$ cat src/rtl/rtc_pkg.sv
// rtc_pkg
// Shared definitions for the RTC access arbiter slice.
//   arb_state_e         : arbiter FSM state encoding (BOOT / IDLE / BUSY)
//   BOOT_CYCLES_DEFAULT : default length of the post-reset boot hold, in clk cycles
package rtc_pkg;

    typedef enum logic [1:0] {
        ST_BOOT = 2'd0,
        ST_IDLE = 2'd1,
        ST_BUSY = 2'd2
    } arb_state_e;

    localparam int BOOT_CYCLES_DEFAULT = 1034;

endpackage

$ cat src/rtl/rtc_alarm_cmp.sv
// rtc_alarm_cmp
// Compares the current RTC counter fields against the alarm target fields and
// latches a ring flag on a match until software acknowledges it.
// Ports:
//   clk_i, reset_i : clock, synchronous active-high reset (clears ring)
//   enable_i       : compare enable; low while the arbiter is in its boot hold
//   alm_cur_i      : ALM_FIELDS packed current counter fields, DATA_W bits each
//   alm_tgt_i      : ALM_FIELDS packed target fields, same packing
//   alm_ack_i      : clears ring unless a match is present in the same cycle
//   ring_o         : latched alarm / timer-expiry flag
module rtc_alarm_cmp #(
    parameter int ALM_FIELDS = 3,
    parameter int DATA_W     = 8
) (
    input  logic                         clk_i,
    input  logic                         reset_i,
    input  logic                         enable_i,
    input  logic [ALM_FIELDS*DATA_W-1:0] alm_cur_i,
    input  logic [ALM_FIELDS*DATA_W-1:0] alm_tgt_i,
    input  logic                         alm_ack_i,
    output logic                         ring_o
);

    logic fieldsEq;
    logic tgtZero;
    logic match;
    logic ring_q;

    // A match needs every field equal and a target that is not all zero, so an
    // unprogrammed (cleared) alarm never fires. Compare is suppressed during boot.
    always_comb begin
        fieldsEq = 1'b1;
        tgtZero  = 1'b1;
        for (int f = 0; f < ALM_FIELDS; f++) begin
            if (alm_cur_i[f*DATA_W +: DATA_W] != alm_tgt_i[f*DATA_W +: DATA_W]) begin
                fieldsEq = 1'b0;
            end
            if (alm_tgt_i[f*DATA_W +: DATA_W] != '0) begin
                tgtZero = 1'b0;
            end
        end
        match = enable_i && fieldsEq && !tgtZero;
    end

    // Set has priority over acknowledge so a held match cannot be cleared away.
    always_ff @(posedge clk_i) begin
        if (reset_i) begin
            ring_q <= 1'b0;
        end else if (match) begin
            ring_q <= 1'b1;
        end else if (alm_ack_i) begin
            ring_q <= 1'b0;
        end
    end

    assign ring_o = ring_q;

endmodule

$ cat src/rtl/rtc_access_arbiter.sv
// rtc_access_arbiter
// Arbitrates NUM_CH requesters onto a single RTC register bus. After reset the
// bus is held by channel 0 for BOOT_CYCLES cycles; afterwards one requester at a
// time owns a frame, whose address/data/direction are frozen until frame_done_i.
// Optional build macro: RTC_ARB_RR_EN selects round-robin arbitration
// (default build: fixed priority, lowest index wins).
// Ports:
//   clk_i, reset_i           : clock, synchronous active-high reset
//   req_i, req_wr_i          : per-channel request level and direction (1 = write)
//   req_addr_i, req_wdata_i  : per-channel address/data, channel i at [i*DATA_W +: DATA_W]
//   frame_done_i             : end-of-frame pulse from the bus protocol engine
//   grant_o                  : one-hot owner, zero when idle
//   bus_addr_o, bus_wdata_o  : owner's address/data, zero when idle
//   bus_wr_o, bus_active_o   : owner's direction, frame-owned flag
//   booting_o                : high during the boot hold
//   alm_cur_i, alm_tgt_i     : alarm current/target fields
//   alm_ack_i, ring_o        : alarm acknowledge, latched alarm flag
module rtc_access_arbiter
    import rtc_pkg::*;
#(
    parameter int NUM_CH      = 4,
    parameter int DATA_W      = 8,
    parameter int BOOT_CYCLES = BOOT_CYCLES_DEFAULT,
    parameter int ALM_FIELDS  = 3
) (
    input  logic                         clk_i,
    input  logic                         reset_i,
    input  logic [NUM_CH-1:0]            req_i,
    input  logic [NUM_CH-1:0]            req_wr_i,
    input  logic [NUM_CH*DATA_W-1:0]     req_addr_i,
    input  logic [NUM_CH*DATA_W-1:0]     req_wdata_i,
    input  logic                         frame_done_i,
    output logic [NUM_CH-1:0]            grant_o,
    output logic [DATA_W-1:0]            bus_addr_o,
    output logic [DATA_W-1:0]            bus_wdata_o,
    output logic                         bus_wr_o,
    output logic                         bus_active_o,
    output logic                         booting_o,
    input  logic [ALM_FIELDS*DATA_W-1:0] alm_cur_i,
    input  logic [ALM_FIELDS*DATA_W-1:0] alm_tgt_i,
    input  logic                         alm_ack_i,
    output logic                         ring_o
);

    localparam int IDX_W = (NUM_CH > 1) ? $clog2(NUM_CH) : 1;
    localparam int CNT_W = $clog2(BOOT_CYCLES + 1);
    localparam logic [CNT_W-1:0] BOOT_LAST = CNT_W'(BOOT_CYCLES - 1);

    arb_state_e        state_q, state_d;
    logic [CNT_W-1:0]  bootCnt_q, bootCnt_d;
    logic [IDX_W-1:0]  owner_q;
    logic [DATA_W-1:0] addr_q, wdata_q;
    logic              wr_q;
    logic [IDX_W-1:0]  selIdx;
    logic [IDX_W-1:0]  cand;
    logic              selAny;

`ifdef RTC_ARB_RR_EN
    logic [IDX_W-1:0]  rrPtr_q, rrPtr_d;

    // Round-robin pick: scan from the farthest candidate back to the nearest so
    // the channel closest after the last completed owner is the one kept.
    always_comb begin
        selAny = 1'b0;
        selIdx = '0;
        cand   = '0;
        for (int k = NUM_CH; k >= 1; k--) begin
            cand = IDX_W'((int'(rrPtr_q) + k) % NUM_CH);
            if (req_i[cand]) begin
                selAny = 1'b1;
                selIdx = cand;
            end
        end
    end

    // The pointer only advances when a frame really completes, and starts at the
    // last channel so channel 0 is searched first after reset.
    always_ff @(posedge clk_i) begin
        if (reset_i) begin
            rrPtr_q <= IDX_W'(NUM_CH - 1);
        end else begin
            rrPtr_q <= rrPtr_d;
        end
    end

    always_comb begin
        rrPtr_d = rrPtr_q;
        if (state_q == ST_BUSY && frame_done_i) begin
            rrPtr_d = owner_q;
        end
    end
`else
    // Fixed-priority pick: scanning downwards leaves the lowest requesting index.
    always_comb begin
        selAny = 1'b0;
        selIdx = '0;
        cand   = '0;
        for (int i = NUM_CH - 1; i >= 0; i--) begin
            cand = IDX_W'(i);
            if (req_i[cand]) begin
                selAny = 1'b1;
                selIdx = cand;
            end
        end
    end
`endif

    // State and boot counter register; reset aborts any frame and restarts boot.
    always_ff @(posedge clk_i) begin
        if (reset_i) begin
            state_q   <= ST_BOOT;
            bootCnt_q <= '0;
        end else begin
            state_q   <= state_d;
            bootCnt_q <= bootCnt_d;
        end
    end

    // Frame snapshot taken at grant time so later requester activity is ignored.
    always_ff @(posedge clk_i) begin
        if (reset_i) begin
            owner_q <= '0;
            addr_q  <= '0;
            wdata_q <= '0;
            wr_q    <= 1'b0;
        end else if (state_q == ST_IDLE && selAny) begin
            owner_q <= selIdx;
            addr_q  <= req_addr_i[selIdx*DATA_W +: DATA_W];
            wdata_q <= req_wdata_i[selIdx*DATA_W +: DATA_W];
            wr_q    <= req_wr_i[selIdx];
        end
    end

    // Next-state logic. Leaving BUSY always goes through IDLE, which gives the
    // mandatory idle cycle between frames; frame_done outside BUSY is ignored.
    always_comb begin
        state_d   = state_q;
        bootCnt_d = bootCnt_q;
        case (state_q)
            ST_BOOT: begin
                if (bootCnt_q == BOOT_LAST) begin
                    state_d   = ST_IDLE;
                    bootCnt_d = '0;
                end else begin
                    bootCnt_d = bootCnt_q + 1'b1;
                end
            end
            ST_IDLE: begin
                if (selAny) begin
                    state_d = ST_BUSY;
                end
            end
            ST_BUSY: begin
                if (frame_done_i) begin
                    state_d = ST_IDLE;
                end
            end
            default: begin
                state_d = ST_BOOT;
            end
        endcase
    end

    // Output decode. During boot channel 0 owns the bus with its live request
    // fields; in BUSY the frozen snapshot drives the bus; otherwise all zero.
    always_comb begin
        grant_o      = '0;
        bus_addr_o   = '0;
        bus_wdata_o  = '0;
        bus_wr_o     = 1'b0;
        bus_active_o = 1'b0;
        booting_o    = 1'b0;
        case (state_q)
            ST_BOOT: begin
                grant_o      = NUM_CH'(1);
                bus_addr_o   = req_addr_i[DATA_W-1:0];
                bus_wdata_o  = req_wdata_i[DATA_W-1:0];
                bus_wr_o     = req_wr_i[0];
                bus_active_o = 1'b1;
                booting_o    = 1'b1;
            end
            ST_BUSY: begin
                grant_o      = NUM_CH'(1) << owner_q;
                bus_addr_o   = addr_q;
                bus_wdata_o  = wdata_q;
                bus_wr_o     = wr_q;
                bus_active_o = 1'b1;
            end
            default: begin
                grant_o = '0;
            end
        endcase
    end

    rtc_alarm_cmp #(
        .ALM_FIELDS (ALM_FIELDS),
        .DATA_W     (DATA_W)
    ) u_alarm (
        .clk_i      (clk_i),
        .reset_i    (reset_i),
        .enable_i   (state_q != ST_BOOT),
        .alm_cur_i  (alm_cur_i),
        .alm_tgt_i  (alm_tgt_i),
        .alm_ack_i  (alm_ack_i),
        .ring_o     (ring_o)
    );

endmodule

$ cat config.mk
export PLATFORM = ihp-sg13g2
export DESIGN_NAME = rtc_access_arbiter
export DESIGN_NICKNAME = d
export VERILOG_FILES = /design/src/rtl/rtc_pkg.sv /design/src/rtl/rtc_alarm_cmp.sv /design/src/rtl/rtc_access_arbiter.sv
export SDC_FILE = /design/constraint.sdc
export NUM_CORES = 1
export LEC_CHECK = 0
export BUFFER_PORTS_ARGS = -buffer_cell sg13g2_buf_1
export CAP_MARGIN = 0
export CELL_PAD_IN_SITES_DETAIL_PLACEMENT = 1
export CELL_PAD_IN_SITES_GLOBAL_PLACEMENT = 2
export CORE_ASPECT_RATIO = 1.5
export CORE_MARGIN = 18
export CORE_UTILIZATION = 30
export DETAILED_ROUTE_END_ITERATION = 10
export GPL_ROUTABILITY_DRIVEN = 0
export PLACE_DENSITY = 0.95
export SLEW_MARGIN = 30
export SYNTH_ARGS = -nofsm -noshare
export SYNTH_HDL_FRONTEND = slang
export SYNTH_SLANG_ARGS = --single-unit
$ cat constraint.sdc
create_clock -name clk_i -period 2.8 [get_ports clk_i]
set_input_delay 0.14 -clock clk_i [delete_from_list [all_inputs] [get_ports clk_i]]
set_output_delay 0.14 -clock clk_i [all_outputs]
set_load 0.05 [all_outputs]
$ cat ihp-sg13g2_excerpts/config.mk
# From ihp-sg13g2/config.mk (excerpt)
# A value set with ?= is a default, which the design's own settings replace.
export DONT_USE_CELLS += \
sg13g2_lgcp_1 \
sg13g2_sighold \
sg13g2_slgcp_1 \
sg13g2_dfrbp_2
export IO_PLACER_V ?= Metal2
export IO_PLACER_H ?= Metal3
export MIN_ROUTING_LAYER    ?= Metal2
export MAX_ROUTING_LAYER    ?= Metal5
$ cat ihp-sg13g2_excerpts/tech.lef
# From ihp-sg13g2/lef/sg13g2_tech.lef (excerpt)
LAYER Metal1
  TYPE ROUTING ;
  DIRECTION HORIZONTAL ;
  PITCH 0.42 ;
  WIDTH 0.16 ;
END Metal1
LAYER Metal2
  TYPE ROUTING ;
  DIRECTION VERTICAL ;
  PITCH 0.48 ;
  WIDTH 0.20 ;
END Metal2
LAYER Metal3
  TYPE ROUTING ;
  DIRECTION HORIZONTAL ;
  PITCH 0.42 ;
  WIDTH 0.20 ;
END Metal3
LAYER Metal4
  TYPE ROUTING ;
  DIRECTION VERTICAL ;
  PITCH 0.48 ;
  WIDTH 0.20 ;
END Metal4
LAYER Metal5
  TYPE ROUTING ;
  DIRECTION HORIZONTAL ;
  PITCH 0.42 ;
  WIDTH 0.20 ;
END Metal5
# From ihp-sg13g2/lef/sg13g2_stdcell.lef (excerpt)
SITE CoreSite
  CLASS CORE ;
  SIZE 0.48 BY 3.78 ;
END CoreSite
$ cat ihp-sg13g2_excerpts/setRC.tcl
# From ihp-sg13g2/setRC.tcl (excerpt)
# kohm/um and pF/um, for estimates until the routed wires are extracted.
set_layer_rc -layer Metal2 -resistance 2.53519E-03 -capacitance 1.69121E-04
set_layer_rc -layer Metal3 -resistance 1.54329E-03 -capacitance 1.82832E-04
set_layer_rc -layer Metal4 -resistance 6.31424E-04 -capacitance 1.66454E-04
set_layer_rc -layer Metal5 -resistance 6.84051E-04 -capacitance 8.57431E-05
set_wire_rc -signal -resistance 2.07259E-03 -capacitance 1.73072E-04
set_wire_rc -clock -resistance 2.48603E-03 -capacitance 1.44812E-04
$ cat ihp-sg13g2_excerpts/cells.lib
/* An excerpt, not the whole library; the values are those that the flow read. It holds, for a
   selection of cell families, the type with the most instances after synthesis of the first run.
   Some cells of the worst setup path after synthesis of the first run are included. Some of that
   path's arcs have their delay table, in full. Further tables are examples, with their first few
   index points only. Other cells, attributes and tables are omitted. */
/* ihp-sg13g2/lib/sg13g2_stdcell_typ_1p20V_25C.lib */
library (sg13g2_stdcell_typ_1p20V_25C) {
  delay_model : table_lookup;
  capacitive_load_unit (1,pf);
  leakage_power_unit : "1pW";
  time_unit : "1ns";
  voltage_unit : "1V";
  nom_temperature : 25;
  nom_voltage : 1.2;
  operating_conditions (sg13g2_stdcell_typ_1p20V_25C) {
    process : 1;
    temperature : 25;
    voltage : 1.2;
  }
  power_lut_template (POWER_7x7ds1) {
    variable_1 : input_transition_time;
    variable_2 : total_output_net_capacitance;
  }
  lu_table_template (TIMING_DELAY_7x7ds1) {
    variable_1 : input_net_transition;
    variable_2 : total_output_net_capacitance;
  }
  power_lut_template (passive_POWER_7x1ds1) {
    variable_1 : input_transition_time;
  }
  cell (sg13g2_a21oi_1) {
    area : 9.072;
    cell_leakage_power : 114.477;
    pin (Y) {
      direction : "output";
      function : "!((A1*A2)+B1)";
    }
    pin (A1) {
      direction : "input";
      capacitance : 0.00301392;
      rise_capacitance : 0.00298592;
      fall_capacitance : 0.00304192;
    }
    pin (A2) {
      direction : "input";
      capacitance : 0.00304949;
      rise_capacitance : 0.00309582;
      fall_capacitance : 0.00300316;
    }
    pin (B1) {
      direction : "input";
      capacitance : 0.00287829;
      rise_capacitance : 0.0029488;
      fall_capacitance : 0.00280779;
    }
  }
  cell (sg13g2_dfrbpq_1) {
    area : 48.9888;
    cell_leakage_power : 510.516;
    pin (Q) {
      direction : "output";
      function : "IQ";
    }
    pin (CLK) {
      direction : "input";
      capacitance : 0.00276968;
      rise_capacitance : 0.00296935;
      fall_capacitance : 0.00253673;
      internal_power () {
        rise_power (passive_POWER_7x1ds1) {
          index_1 ("0.0186, 0.0966");
          values ( \
            "0.0110468, 0.0106605" \
          );
        }
      }
    }
    pin (D) {
      direction : "input";
      capacitance : 0.00141962;
      rise_capacitance : 0.00140953;
      fall_capacitance : 0.00142972;
    }
    pin (RESET_B) {
      direction : "input";
      capacitance : 0.00508666;
      rise_capacitance : 0.00509659;
      fall_capacitance : 0.00507838;
    }
    ff (IQ,IQN) {
      clear : "RESET_B'";
      clocked_on : "CLK";
      next_state : "D";
    }
  }
  cell (sg13g2_nand2_1) {
    area : 7.2576;
    cell_leakage_power : 81.2456;
    pin (Y) {
      direction : "output";
      function : "!(A*B)";
    }
    pin (A) {
      direction : "input";
      capacitance : 0.00288593;
      rise_capacitance : 0.00292764;
      fall_capacitance : 0.00284422;
    }
    pin (B) {
      direction : "input";
      capacitance : 0.00297812;
      rise_capacitance : 0.00309603;
      fall_capacitance : 0.0028602;
    }
  }
  cell (sg13g2_nand4_1) {
    area : 10.8864;
    pin (Y) {
      direction : "output";
      function : "!(A*B*C*D)";
      timing () {
        related_pin : "C";
        timing_sense : negative_unate;
        timing_type : combinational;
        cell_fall (TIMING_DELAY_7x7ds1) {
          index_1 ("0.0186, 0.0966, 0.174, 0.3294, 0.6408, 1.263, 2.5074");
          index_2 ("0.001, 0.0234, 0.039, 0.0648, 0.108, 0.18, 0.3");
          values ( \
            "0.0791897, 0.257114, 0.379621, 0.581898, 0.920276, 1.48483, 2.42468", \
            "0.10484, 0.287102, 0.410026, 0.612881, 0.951772, 1.51633, 2.45636", \
            "0.122763, 0.31317, 0.436788, 0.639716, 0.978718, 1.5433, 2.48382", \
            "0.149237, 0.359991, 0.487556, 0.692292, 1.03187, 1.59691, 2.53813", \
            "0.184844, 0.43981, 0.57861, 0.793643, 1.13878, 1.70466, 2.64554", \
            "0.231357, 0.56474, 0.728882, 0.968928, 1.3381, 1.91894, 2.86522", \
            "0.305536, 0.750595, 0.96008, 1.24848, 1.67121, 2.30329, 3.28792" \
          );
        }
      }
    }
    pin (A) {
      direction : "input";
      capacitance : 0.00287103;
      rise_capacitance : 0.00290247;
      fall_capacitance : 0.00283958;
    }
    pin (B) {
      direction : "input";
      capacitance : 0.00301034;
      rise_capacitance : 0.00310698;
      fall_capacitance : 0.00291369;
    }
    pin (C) {
      direction : "input";
      capacitance : 0.00302907;
      rise_capacitance : 0.00313842;
      fall_capacitance : 0.00291972;
    }
    pin (D) {
      direction : "input";
      capacitance : 0.00299934;
      rise_capacitance : 0.00312127;
      fall_capacitance : 0.00287742;
    }
  }
  cell (sg13g2_nor2_1) {
    area : 7.2576;
    pin (Y) {
      direction : "output";
      function : "!(A+B)";
      timing () {
        related_pin : "A";
        timing_sense : negative_unate;
        timing_type : combinational;
        cell_fall (TIMING_DELAY_7x7ds1) {
          index_1 ("0.0186, 0.0966, 0.174, 0.3294, 0.6408, 1.263, 2.5074");
          index_2 ("0.001, 0.0234, 0.039, 0.0648, 0.108, 0.18, 0.3");
          values ( \
            "0.025147, 0.0766595, 0.111257, 0.168277, 0.263659, 0.422567, 0.687349", \
            "0.0514367, 0.123247, 0.160424, 0.218452, 0.313842, 0.472716, 0.7375", \
            "0.0665129, 0.158645, 0.202051, 0.265063, 0.362905, 0.521918, 0.786488", \
            "0.0866908, 0.21205, 0.267323, 0.343777, 0.45335, 0.618683, 0.883989", \
            "0.113926, 0.290583, 0.365769, 0.466, 0.602317, 0.793894, 1.07699", \
            "0.148626, 0.400171, 0.507214, 0.64446, 0.829718, 1.07396, 1.41199", \
            "0.191444, 0.541828, 0.697173, 0.897456, 1.15292, 1.49153, 1.93182" \
          );
        }
      }
    }
    pin (A) {
      direction : "input";
      capacitance : 0.00304068;
      rise_capacitance : 0.00301218;
      fall_capacitance : 0.00306918;
    }
    pin (B) {
      direction : "input";
      capacitance : 0.00291906;
      rise_capacitance : 0.00299277;
      fall_capacitance : 0.00284534;
    }
  }
  cell (sg13g2_xor2_1) {
    area : 14.5152;
    cell_leakage_power : 184.817;
    pin (X) {
      direction : "output";
      function : "(A^B)";
      internal_power () {
        related_pin : "B";
        rise_power (POWER_7x7ds1) {
          index_1 ("0.0186, 0.0966");
          index_2 ("0.001, 0.0234");
          values ( \
            "0.00742155, 0.00698425", \
            "0.00669373, 0.00663575" \
          );
        }
      }
    }
    pin (A) {
      direction : "input";
      capacitance : 0.00574527;
      rise_capacitance : 0.00581365;
      fall_capacitance : 0.00567688;
    }
    pin (B) {
      direction : "input";
      capacitance : 0.00513561;
      rise_capacitance : 0.00521677;
      fall_capacitance : 0.00505445;
    }
  }
}
# Yosys cells after proc, flatten, opt, wreduce, memory -nomap -nowiden
# Cells that the tools add are included.
# op_classes
add_sub_neg	1
shifts	3
n_lt_le_gt_ge	1
n_mux	29
reduce_logical	12
eq_ne	9
# op_table
cell	count
variable part select 32 x 6 -> 8 bit	2
case mux 8 bit (2 select lines)	2
inequality test 8 bit	3
nonzero test 8 bit	3
2-to-1 mux 1 bit	15
2-to-1 mux 2 bit	7
adder 11 x 1 -> 11 bit, second input constant	1
equality test 11 bit, second input constant	1
2-to-1 mux 11 bit	1
case mux 4 bit (2 select lines)	1
inequality test 2 bit, second input constant	3
case mux 2 bit (3 select lines)	1
nonzero test 2 bit	2
<< shifter 1 x 2 -> 4 bit, first input constant	1
logical AND 1 bit	3
< comparator 2 x 3 -> 1 bit, second input constant	1
AND reduction 3 bit	1
binary-select mux 1 bit (select 2 bit)	1
equality test 2 x 1 -> 1 bit, second input constant	1
equality test 2 bit, second input constant	1
logical NOT 2 bit	1
case mux 1 bit (2 select lines)	1
OR reduction 2 bit	1
logical NOT 1 bit	1
# word_totals
inputBits	124
out_inout_bits	24
register_bits	33
word_cells	62

# Longest topological paths before layout
# Gate-level depths: netlist of the first run.
# logic_depth
word_depth	7
ltp_mapped	7
depth_no_buf	5

# Hierarchy
# Synthesis of the first run repeated with hierarchy kept, for this count alone.
# unflattened
cells_unflattened	356
hier_area_um2	4958.7
# by_module_without_submodules
mod	seq_area_each_um2	instances	cells_each	area_each_um2
rtc_access_arbiter	1567.6	1	309	4309.1
rtc_alarm_cmp	49.0	1	47	649.6

# Worst setup path before layout of the first run
# Ideal clock, no wire load.
# synth_path
path_type	register to register
start	register state_q[0]
end	register bootCnt_q[1]
arrival_ps	1092
path_stages_with_launch	6
required_ps	2680
setup_slack_ps	1588
setup_ps	120
synth_period_minus_slack_ps	1212
path_cell_list	dfrbpq_1 > nor2_1 > and2_1 > nand4_1 > nand2b_1 > nor2_1
# synth_via
elab_chain_len	1
# synth_lines
item	line	text
from (decl)	rtc_access_arbiter.sv:49	arb_state_e state_q, state_d;
from (signal assigned)	rtc_access_arbiter.sv:114	state_q <= state_d;
logical NOT 2 bit	rtc_access_arbiter.sv:139	case (state_q)
to (signal assigned)	rtc_access_arbiter.sv:115	bootCnt_q <= bootCnt_d;
to (decl)	rtc_access_arbiter.sv:50	logic [CNT_W-1:0] bootCnt_q, bootCnt_d;
# Every way passes these cells.
# A chain may end at the register's enable or synchronous reset.

# Worst setup path in the final report of the first run
# layout_path
start	register state_q[1]
end	output bus_addr_o[7]
# layout_via
elab_chain_len	2
# layout_lines
item	line	text
equality test 2 bit / logical NOT 2 bit (equally long branches)	rtc_access_arbiter.sv:173	case (state_q)
case mux 8 bit (2 select lines) *	rtc_access_arbiter.sv:173	
to (decl)	rtc_access_arbiter.sv:34	output logic [DATA_W-1:0] bus_addr_o,
# Mark *: on every way between the ends. The rest lies on a longest branch, timed or not.

# Use of the excerpt's cells after synthesis of the first run
# synth_cells_by_type
cell	count	area_um2
dfrbpq_1	33	1616.6
xor2_1	26	377.4
nand2_1	25	181.4
a21oi_1	22	199.6
nor2_1	15	108.9
nand4_1	6	65.3
other types (21)	139	1850.0
all cells	266	4399.2

# Slew, load and delay along the worst setup path after synthesis of the first run
# Ideal clock, no wire load.
# synth_path_start
path_type	register to register
launch_clk_at_ns	0.0000
# synth_path_arcs
cell	pins	edge_in_out	in_slew_ns	fanout	load_cap_pF	arc_delay_ns	t_out_ns
dfrbpq_1	CLK -> Q	rise -> fall	0.0000	5	0.0164	0.1830	0.1830
nor2_1	A -> Y	fall -> rise	0.0587	4	0.0607	0.4037	0.5867
and2_1	B -> X	rise -> rise	0.5068	4	0.0144	0.2236	0.8104
nand4_1	C -> Y	rise -> fall	0.0796	2	0.0060	0.1393	0.9497
nand2b_1	B -> Y	fall -> rise	0.1116	3	0.0118	0.0962	1.0459
nor2_1	A -> Y	rise -> fall	0.0773	1	0.0014	0.0462	1.0921
# synth_path_end
arrival_ns	1.0921
required_ns	2.6796
setup_slack_ns	1.5875

==> key figures, run 1 <==
Die
  – CORE AREA: 14,500 µm²
  – Die footprint: 24,900 µm²
  – Row cnt: 39
  – Die Wd: 135 µm
  – Initial Util: 30.3%
  – Die height: 184 µm
  – Io pins: 148
  – TAP cells: 0

Synth
  – Mux cell area share after synthesis: 14.7%
  – Compound-Gate Fraction of Synth Area: 9.39%
  – Syn_area_per_cell: 16.5 µm²
  – Xor/xnor share of the synthesized area: 11.5%
  – Simple-gate area share of the yosys netlist: 21.2%
  – Cells after synthesis: 266
  – Syn. warnings: 1
  – Synthesized area: 4400 µm²
  – Sequential element share of the synthesized area: 36.7%
  – Netlist cell types: 27
  – Seq cells post-synth: 33
  – Main combinational cell family by area after synthesis: simple AND/OR/NAND/NOR gates

STA
  – Final Cycle Share: 54.3%
  – Slew headroom: 81.8%
  – Tightest Pin Transition: 456 ps
  – Fin Hold WS: 172 ps
  – Number of setup violations in the final report: 0
  – Tmin final: 1520 ps
  – Max-fanout violation count: 0
  – Final Max Tran Viols: 0
  – TNS Setup: 0 ps
  – RSZ-0062 raised after global routing: no
  – Final setup margin: 1280 ps
  – Worst Skew: 3.90 ps
  – Final Hold Viols: 0
  – Fmax: 658 MHz

Place
  – Area after DPL: 5670 µm²
  – # placed instances: 449
  – PortBufs: 147
  – Setup slack at placement: 1250 ps
  – Hpwl dp: 11,200 µm

GRT
  – First-pass GRT wire length: 19,100 µm
  – Initial antenna violation count: 0
  – Largest net degree at the start of global routing: 9
  – Vias in the first global route: 2,673
  – GRT Total Usage: 7.04%
  – Grt ovf: 0

Run status
  – Status: completed

Clock tree
  – Max Buffers Root-to-Sink: 2
  – Worst skew pair latency: 170 ps
  – CTS Sinks: 33
  – Post-CTS Setup Bufs: 0
  – Clock Pin Slew Worst Setup and Hold Paths: 30 ps
  – TritonCTS Buffers: 9
  – CTS resizes: 0
  – Root Buffer: buf_8
  – H-tree levels: 3
  – CTS hold repair buffers: 0
  – CTS tree: done

Routing
  – DR pass1 iterations: 4
  – DRC: 0
  – Wire per inst: 27.6 µm
  – Final wirelength: 12,800 µm
  – DRT antenna net count: 0
  – Via count: 2,507
  – DR vias/cell: 5.39
  – 1st-iter DRT viols: 98

Critical path
  – CP Data Required Time: 2660 ps
  – Crit Path Max Fanout: 8
  – Reg2reg setup slack: 1410 ps
  – Crit start category: flop
  – Crit. End Element: output port
  – CP arrival: 1380 ps
  – Crit Path Class: reg2out

Cells and area
  – # diodes: 0
  – Fill cell count: 1,110
  – Layout cell share with drive strength beyond 1: 3.01%
  – Final #Nets: 584
  – Fin cells: 465
  – Core Util, Final: 40.8%
  – Area Overhead vs Synth: 34.5%
  – Design area: 5920 µm²

Power and ir drop
  – Power per Cell Area: 203 nW/µm²
  – Tot Pwr: 1.20 mW
  – VDD IR-drop max: 5.63 mV
  – Leakage: 508 nW

Run
  – Max-cap violations: 0

Worst hold path
  – HP Class: in2reg
==> worst max-delay path, cell delays in order, from the launching register on <==
cell	delay, ps
dfrbpq_1	250
buf_1	190
buf_1	190
buf_1	180
nand2_1	80
a21oi_1	90
buf_1	240
==> cells in the mapped netlist, drive strengths merged <==
library cell	instances	share of area [%]
a21oi	22	4.5
a22oi	18	4.4
and2	4	0.82
and3	1	0.29
and4	1	0.33
buf	14	3.7
dfrbpq	33	37
inv	21	2.6
mux4	17	15
nand2	25	4.1
nand2b	21	4.3
nand3	4	0.82
nand4	6	1.5
nor2	17	3.0
nor2b	6	1.4
nor3	3	0.62
nor4	15	4.0
o21ai	2	0.41
tiehi	1	0.16
xnor2	9	3.0
xor2	26	8.6
==> sequential cells by signal, summed over array words and instances (netlist names) <==
signal	count
wdata_q	8
owner_q	2
state_q	2
wr_q	1
addr_q	8
bootCnt_q	11
u_alarm.ring_o	1
==> metal layers <==
| layer | routed length, µm | GRT usage, % | part of all wire (%) |
|---|---|---|---|
| Metal2 | 7030 | 18.5 | 55 |
| Metal3 | 5500 | 10.4 | 43 |
| Metal4 | 302 | 0.131 | 2.4 |
| Metal5 | 0 | 0 | 0 |
==> kinds of logic after synthesis <==
| logic type | Yosys count |
|---|---|
| simple gates | 103 |
| compound gates | 42 |
| xor+xnor | 35 |
| buf+inv | 35 |
| flops | 33 |
| mux | 17 |
| other cells | 1 |
==> report_power, final <==
group / switching [mW] / internal, mW / total [mW]
registers: 0.00283 / 0.643 / 0.646
clock network: 0.141 / 0.243 / 0.384
logic: 0.0900 / 0.0831 / 0.173
==> area by class of cell <==
cell class | count | area [µm²] | share of cell area, %
Sequential cell | 33 | 1620 | 27.3
Timing Repair Buffer | 165 | 1200 | 20.2
Clock inverter | 7 | 38.1 | 0.644
Multi-Input combinational cell | 197 | 2500 | 42.2
Clock buffer | 9 | 212 | 3.59
Tie cell | 33 | 240 | 4.05
Inverter | 21 | 114 | 1.93
==> cells in the final DEF (no fill, tap or decap), drive strengths merged <==
master    n
nor4     15
nor2b     6
nand4     6
inv      28
nand2    25
nor3      3
a22oi    18
and2      4
xnor2     9
and3      1
a21oi    22
o21ai     2
tiehi    33
buf     174
and4      1
nor2     17
dfrbpq   33
xor2     26
mux4     17
nand3     4
nand2b   21
==> path summary, 6_finish.rpt <==
| kind | startpoint | endpoint | cells after the start |
|---|---|---|---|
| setup / recovery | state_q[1]$_SDFFE_PP0P_ | bus_addr_o[7] | 6 |
| setup reg to reg | state_q[0]$_SDFFE_PP0P_ | addr_q[6]$_SDFFE_PP0P_ | 7 |
| hold reg to reg | u_alarm.ring_o$_SDFFE_PP0P_ | u_alarm.ring_o$_SDFFE_PP0P_ | 2 |
| hold / removal | alm_ack_i | u_alarm.ring_o$_SDFFE_PP0P_ | 4 |
No activity file was read; power rests on OpenSTA's default activity.
==> inputs of run 2 (changes only) <==
--- a/config.mk
+++ b/config.mk
@@ -11,10 +11,10 @@
 export CELL_PAD_IN_SITES_GLOBAL_PLACEMENT = 2
 export CORE_ASPECT_RATIO = 1.5
 export CORE_MARGIN = 18
-export CORE_UTILIZATION = 30
+export CORE_UTILIZATION = 28
 export DETAILED_ROUTE_END_ITERATION = 10
 export GPL_ROUTABILITY_DRIVEN = 0
-export PLACE_DENSITY = 0.95
+export PLACE_DENSITY = 0.91
 export SLEW_MARGIN = 30
 export SYNTH_ARGS = -nofsm -noshare
 export SYNTH_HDL_FRONTEND = slang
==> constraint.sdc (replaced) <==
create_clock -name clk_i -period 1.42 [get_ports clk_i]
set_input_delay 0.071 -clock clk_i [delete_from_list [all_inputs] [get_ports clk_i]]
set_output_delay 0.071 -clock clk_i [all_outputs]
set_load 0.05 [all_outputs]
==> run 2 against run 1 <==
  * Cell area up 0.64%
  * Core utilization is 2.1 points lower
  * Wire length grew 0.21%
  * Critical path type unchanged
  * Largest power group unchanged
  * Highest routed layer unchanged
==> key figures, run 2 (synthesis gave the netlist of run 1 again) <==
Run status
  – Status: completed

STA
  – Final Max Tran Viols: 0
  – Max-fanout violation count: 0
  – Fin Hold WS: 102 ps
  – TNS Setup: 0 ps
  – Tmin final: 1280 ps
  – Final setup margin: 144 ps
  – Final Cycle Share: 89.8%
  – Worst Skew: 2.14 ps
  – RSZ-0062 raised after global routing: no
  – Number of setup violations in the final report: 0
  – Tightest Pin Transition: 331 ps
  – Final Hold Viols: 0
  – Slew headroom: 86.8%
  – Fmax: 784 MHz

Critical path
  – Crit-path slowest cell: dfrbpq_1
  – Setup crit start: state_q[1]$_SDFFE_PP0P_
  – CP arrival: 1200 ps
  – Crit start category: flop
  – Max stage delay on crit path: 260 ps
  – Crit Path Class: reg2out
  – CP Data Required Time: 1350 ps
  – Cells on worst reg2reg path: 6
  – Worst R2R Start: state_q[0]$_SDFFE_PP0P_
  – Crit. End Element: output port
  – Critical path's most frequent cell: buf_1
  – Reg2reg setup slack: 190 ps
  – Worst-path cell chain: buf_1 -> buf_1 -> nand2_1 -> a21oi_1 -> buf_1
  – Reg2Reg Capture Point: wdata_q[3]$_SDFFE_PP0P_
  – Crit Path Max Fanout: 8

Cells and area
  – Most common cell after layout, fill and taps aside: buf_1
  – Largest register FFs: 11
  – # diodes: 0
  – Final #Nets: 588
  – Core Util, Final: 38.7%
  – Layout cell share with drive strength beyond 1: 4.05%
  – Flip-flop and latch area: 1620 µm²
  – Largest registers: bootCnt_q x11, addr_q x8, wdata_q x8
  – Most frequent cells in the layout: buf_1, dfrbpq_1, tiehi
  – Area occupied by multi-input gates: 2500 µm²
  – Most flop-heavy register: bootCnt_q
  – Area Overhead vs Synth: 35.4%
  – Fill cell count: 1,182

Clock tree
  – Max Buffers Root-to-Sink: 2
  – H-tree levels: 3
  – Post-CTS Setup Bufs: 0
  – CTS tree: done
  – CTS hold repair buffers: 0
  – Clock Pin Slew Worst Setup and Hold Paths: 30 ps
  – Worst skew pair latency: 170 ps
  – CTS Sinks: 33
  – Root Buffer: buf_8
  – CTS resizes: 0
  – TritonCTS Buffers: 9

GRT
  – GRT Total Usage: 6.82%
  – Largest net degree at the start of global routing: 9
  – Initial antenna violation count: 0
  – Vias in the first global route: 2,648
  – First-pass GRT wire length: 19,700 µm
  – Grt ovf: 0

Routing
  – DRC: 0
  – 1st-iter DRT viols: 87
  – Wire per inst: 27.4 µm
  – DRT antenna net count: 0
  – Final wirelength: 12,900 µm
  – Via count: 2,520
  – DR vias/cell: 5.37
  – DR pass1 iterations: 4

Power and ir drop
  – Gate power share: 14.4%
  – P_int: 1.91 mW
  – Leakage: 559 nW
  – Power per Cell Area: 399 nW/µm²
  – Psw: 462 µW
  – VDD IR-drop max: 3.70 mV
  – Sw Ratio: 19.5%
  – Clock power frac: 31.9%
  – Tot Pwr: 2.37 mW
  – Register share of total power: 53.6%

Run
  – Max-cap violations: 0

Worst hold path
  – HP Class: in2reg
  – Hold depth: 4
  – Worst hold path endpoint: u_alarm.ring_o$_SDFFE_PP0P_
  – Min-delay src: alm_ack_i

Die
  – Initial Util: 28.6%
  – Io pins: 148
  – Row cnt: 40
  – TAP cells: 0
  – CORE AREA: 15,400 µm²
  – Die Wd: 138 µm
  – Die height: 190 µm
  – Die footprint: 26,200 µm²

Place
  – PortBufs: 147
  – Hpwl dp: 11,400 µm
  – Setup slack at placement: 211 ps
-- run 2: power by group through the flow --
| stage | Clock [mW] | Sequential, mW | Combinational (mW) |
|---|---|---|---|
| after detailed placement | 0 | 1.28 | 0.341 |
| after global placement | 0 | 1.28 | 0.334 |
| final | 0.758 | 1.27 | 0.343 |
| after CTS | 0.776 | 1.27 | 0.343 |
| after global routing | 0.819 | 1.27 | 0.373 |
| after floorplan | 0 | 1.28 | 0.206 |
-- run 2: critical path, delay by kind of cell (launching register included) --
family                 cells  cell delay (ps)
buffers and inverters      3              620
DFF                        1              260
AOI/OAI and AO/OA          1               80
and+or+nand+nor            1               80
-- run 2: worst max path at each step --
| stage | to | depth (start not counted) |
|---|---|---|
| 2_1_floorplan | bootCnt_q[1]$_SDFFE_PP0P_ | 5 |
| 3_3_place_gp | addr_q[5]$_SDFFE_PP0P_ | 7 |
| 3_5_place_dp | wdata_q[0]$_SDFFE_PP0P_ | 7 |
| 4_1_cts | bus_wdata_o[7] | 5 |
| 5_1_grt | bus_wdata_o[7] | 5 |
| 6_report | bus_wdata_o[0] | 5 |
-- run 2: cell type report --
type	count	share of cell area, %
clock buffers	9	3.56
clock inverters	7	0.640
inverters	21	1.92
multi-input cells	197	42.0
flip-flops and latches	33	27.1
tie cells	33	4.02
repair buffers	169	20.7
-- run 2: metal layers --
layer,global-route usage [%],up-vias,wire length (µm)
Metal5,0,-,0
Metal4,0,0,161
Metal3,10.5,26,5760
Metal2,17.7,1140,6930
Metal1,-,1354,-
-- run 2: through the flow --
| stage | cells | area [µm²] |
|---|---|---|
| after floorplan | 298 | 4630 |
| after global placement | 453 | 5710 |
| after detailed placement | 453 | 5710 |
| after CTS | 469 | 5960 |
| after global routing | 469 | 5960 |
| final | 469 | 5960 |
==> inputs of run 3 (changes only) <==
==> constraint.sdc (replaced) <==
create_clock -name clk_i -period 1.42 [get_ports clk_i]
set_input_delay 0.071 -clock clk_i [delete_from_list [all_inputs] [get_ports clk_i]]
set_output_delay 0.071 -clock clk_i [all_outputs]
set_load 0.005 [all_outputs]
==> run 3 against run 2 <==
  * Cell count down 0.64%
  * First-iteration DRC count up 24%
  * Flip-flop and latch count unchanged
  * Worst setup slack worse by 9.2 ps
  * Combinational power down 13%
  * Largest power group unchanged
  * Die area unchanged
  * Global-route usage down 0.21 points
==> key figures, run 3 (synthesis gave the netlist of run 1 again) <==
Routing
  – Final wirelength: 12,600 µm
  – Metal4 wire len: 220 µm
  – Metal2 wire length: 6860 µm
  – Via count: 2,501
  – 1st-iter DRT viols: 108
  – Wire length on Metal3: 5530 µm
  – DR vias/cell: 5.37
  – Wire per inst: 27.1 µm
  – DR pass1 iterations: 4
  – DRT antenna net count: 0
  – DRC: 0

Power and ir drop
  – Leakage: 567 nW
  – VDD IR-drop max: 4.18 mV
  – Tot Pwr: 2.33 mW
  – Power per Cell Area: 392 nW/µm²

GRT
  – Grt Metal2 use: 17.2%
  – GRT Metal3 Usage: 10.1%
  – Grt ovf: 0
  – Initial antenna violation count: 0
  – Vias in the first global route: 2,670
  – GRT Max-Usage Layer: Metal2
  – Largest net degree at the start of global routing: 9
  – First-pass GRT wire length: 19,100 µm
  – GRT Total Usage: 6.61%
  – GR Metal4 Demand/Resource: 0.106%

Die
  – Io pins: 148
  – Row cnt: 40
  – Initial Util: 28.6%
  – Die footprint: 26,200 µm²
  – Die height: 190 µm
  – TAP cells: 0
  – CORE AREA: 15,400 µm²
  – Die Wd: 138 µm

Cells and area
  – Area Overhead vs Synth: 34.9%
  – Layout cell share with drive strength beyond 1: 4.08%
  – Most frequent cells in the layout: buf_1, dfrbpq_1, tiehi
  – Fin cells: 466
  – Largest register FFs: 11
  – Most common cell after layout, fill and taps aside: buf_1
  – # diodes: 0
  – Final #Nets: 585
  – Largest registers: bootCnt_q x11, addr_q x8, wdata_q x8
  – Most flop-heavy register: bootCnt_q
  – Design area: 5930 µm²
  – Core Util, Final: 38.6%

Run
  – Max-cap violations: 0

Critical path
  – CP Data Required Time: 1350 ps
  – Crit. End Element: output port
  – Crit start category: flop
  – Crit Path Max Fanout: 8
  – CP arrival: 1210 ps
  – Crit Path Class: reg2out
  – Cells on worst reg2reg path: 6

STA
  – Slew headroom: 88.3%
  – RSZ-0062 raised after global routing: no
  – Tmin final: 1280 ps
  – Worst Skew: 2.55 ps
  – Final Hold Viols: 0
  – Number of setup violations in the final report: 0
  – Final Max Tran Viols: 0
  – Tightest Pin Transition: 293 ps
  – TNS Setup: 0 ps
  – Fmax: 778 MHz
  – Final Cycle Share: 90.5%
  – Max-fanout violation count: 0

Clock tree
  – CTS hold repair buffers: 0
  – Post-CTS Setup Bufs: 0
  – Clock Pin Slew Worst Setup and Hold Paths: 30 ps
  – CTS tree: done
  – CTS Sinks: 33
  – Worst skew pair latency: 170 ps
  – TritonCTS Buffers: 9
  – Max Buffers Root-to-Sink: 2
  – CTS resizes: 0
  – H-tree levels: 3
  – Root Buffer: buf_8

Worst hold path
  – HP Class: in2reg
  – Hold depth: 4

Place
  – Area after DPL: 5680 µm²
  – # placed instances: 450
  – PortBufs: 147
  – Hpwl dp: 11,100 µm

Run status
  – Status: completed
-- run 3: changes by cell type in the layout (fill, tap and decap cells not counted) --
cell,previous run,this run
buf_1,164,161
-- run 3: per-stage QoR --
step | setup slack (ps) | hold slack (ps)
floorplan | 389 | 200
global placement | 218 | 276
detailed placement | 187 | 284
CTS | 113 | 98.5
global route | 7.42 | 117
finish | 135 | 105
-- run 3: worst paths after layout --
path                                             startpoint                     endpoint  slack (ps)
worst max-delay path                state_q[1]$_SDFFE_PP0P_                bus_addr_o[1]         140
worst min-delay path                              alm_ack_i  u_alarm.ring_o$_SDFFE_PP0P_         110
worst max register to register      state_q[0]$_SDFFE_PP0P_    bootCnt_q[3]$_SDFFE_PP0P_         190
worst min register to register  u_alarm.ring_o$_SDFFE_PP0P_  u_alarm.ring_o$_SDFFE_PP0P_         280
-- run 3: critical path, cell delays in order (launching register included) --
cell	delay, ps
dfrbpq_1	270
buf_1	190
buf_1	170
buf_1	160
nand2b_1	100
a21oi_1	70
buf_1	90
-- run 3: routing by layer --
metal / share of wire [%] / up-vias
Metal1: - / 1341
Metal2: 54 / 1123
Metal3: 44 / 37
Metal4: 1.7 / 0
Metal5: 0 / -
-- run 3: final cells by class --
cell class,instances,area (µm²)
multi-input cells,197,2500
tie cells,33,240
repair buffers,166,1210
inverters,21,114
fillers,1160,9450
clock buffers,9,212
flip-flops and latches,33,1620
clock inverters,7,38.1
-- run 3: power by group --
group	internal, mW	total (mW)	switching, mW
clock network	0.479	0.754	0.274
registers	1.27	1.27	0.00525
logic	0.164	0.300	0.136
total	1.91	2.33	0.415
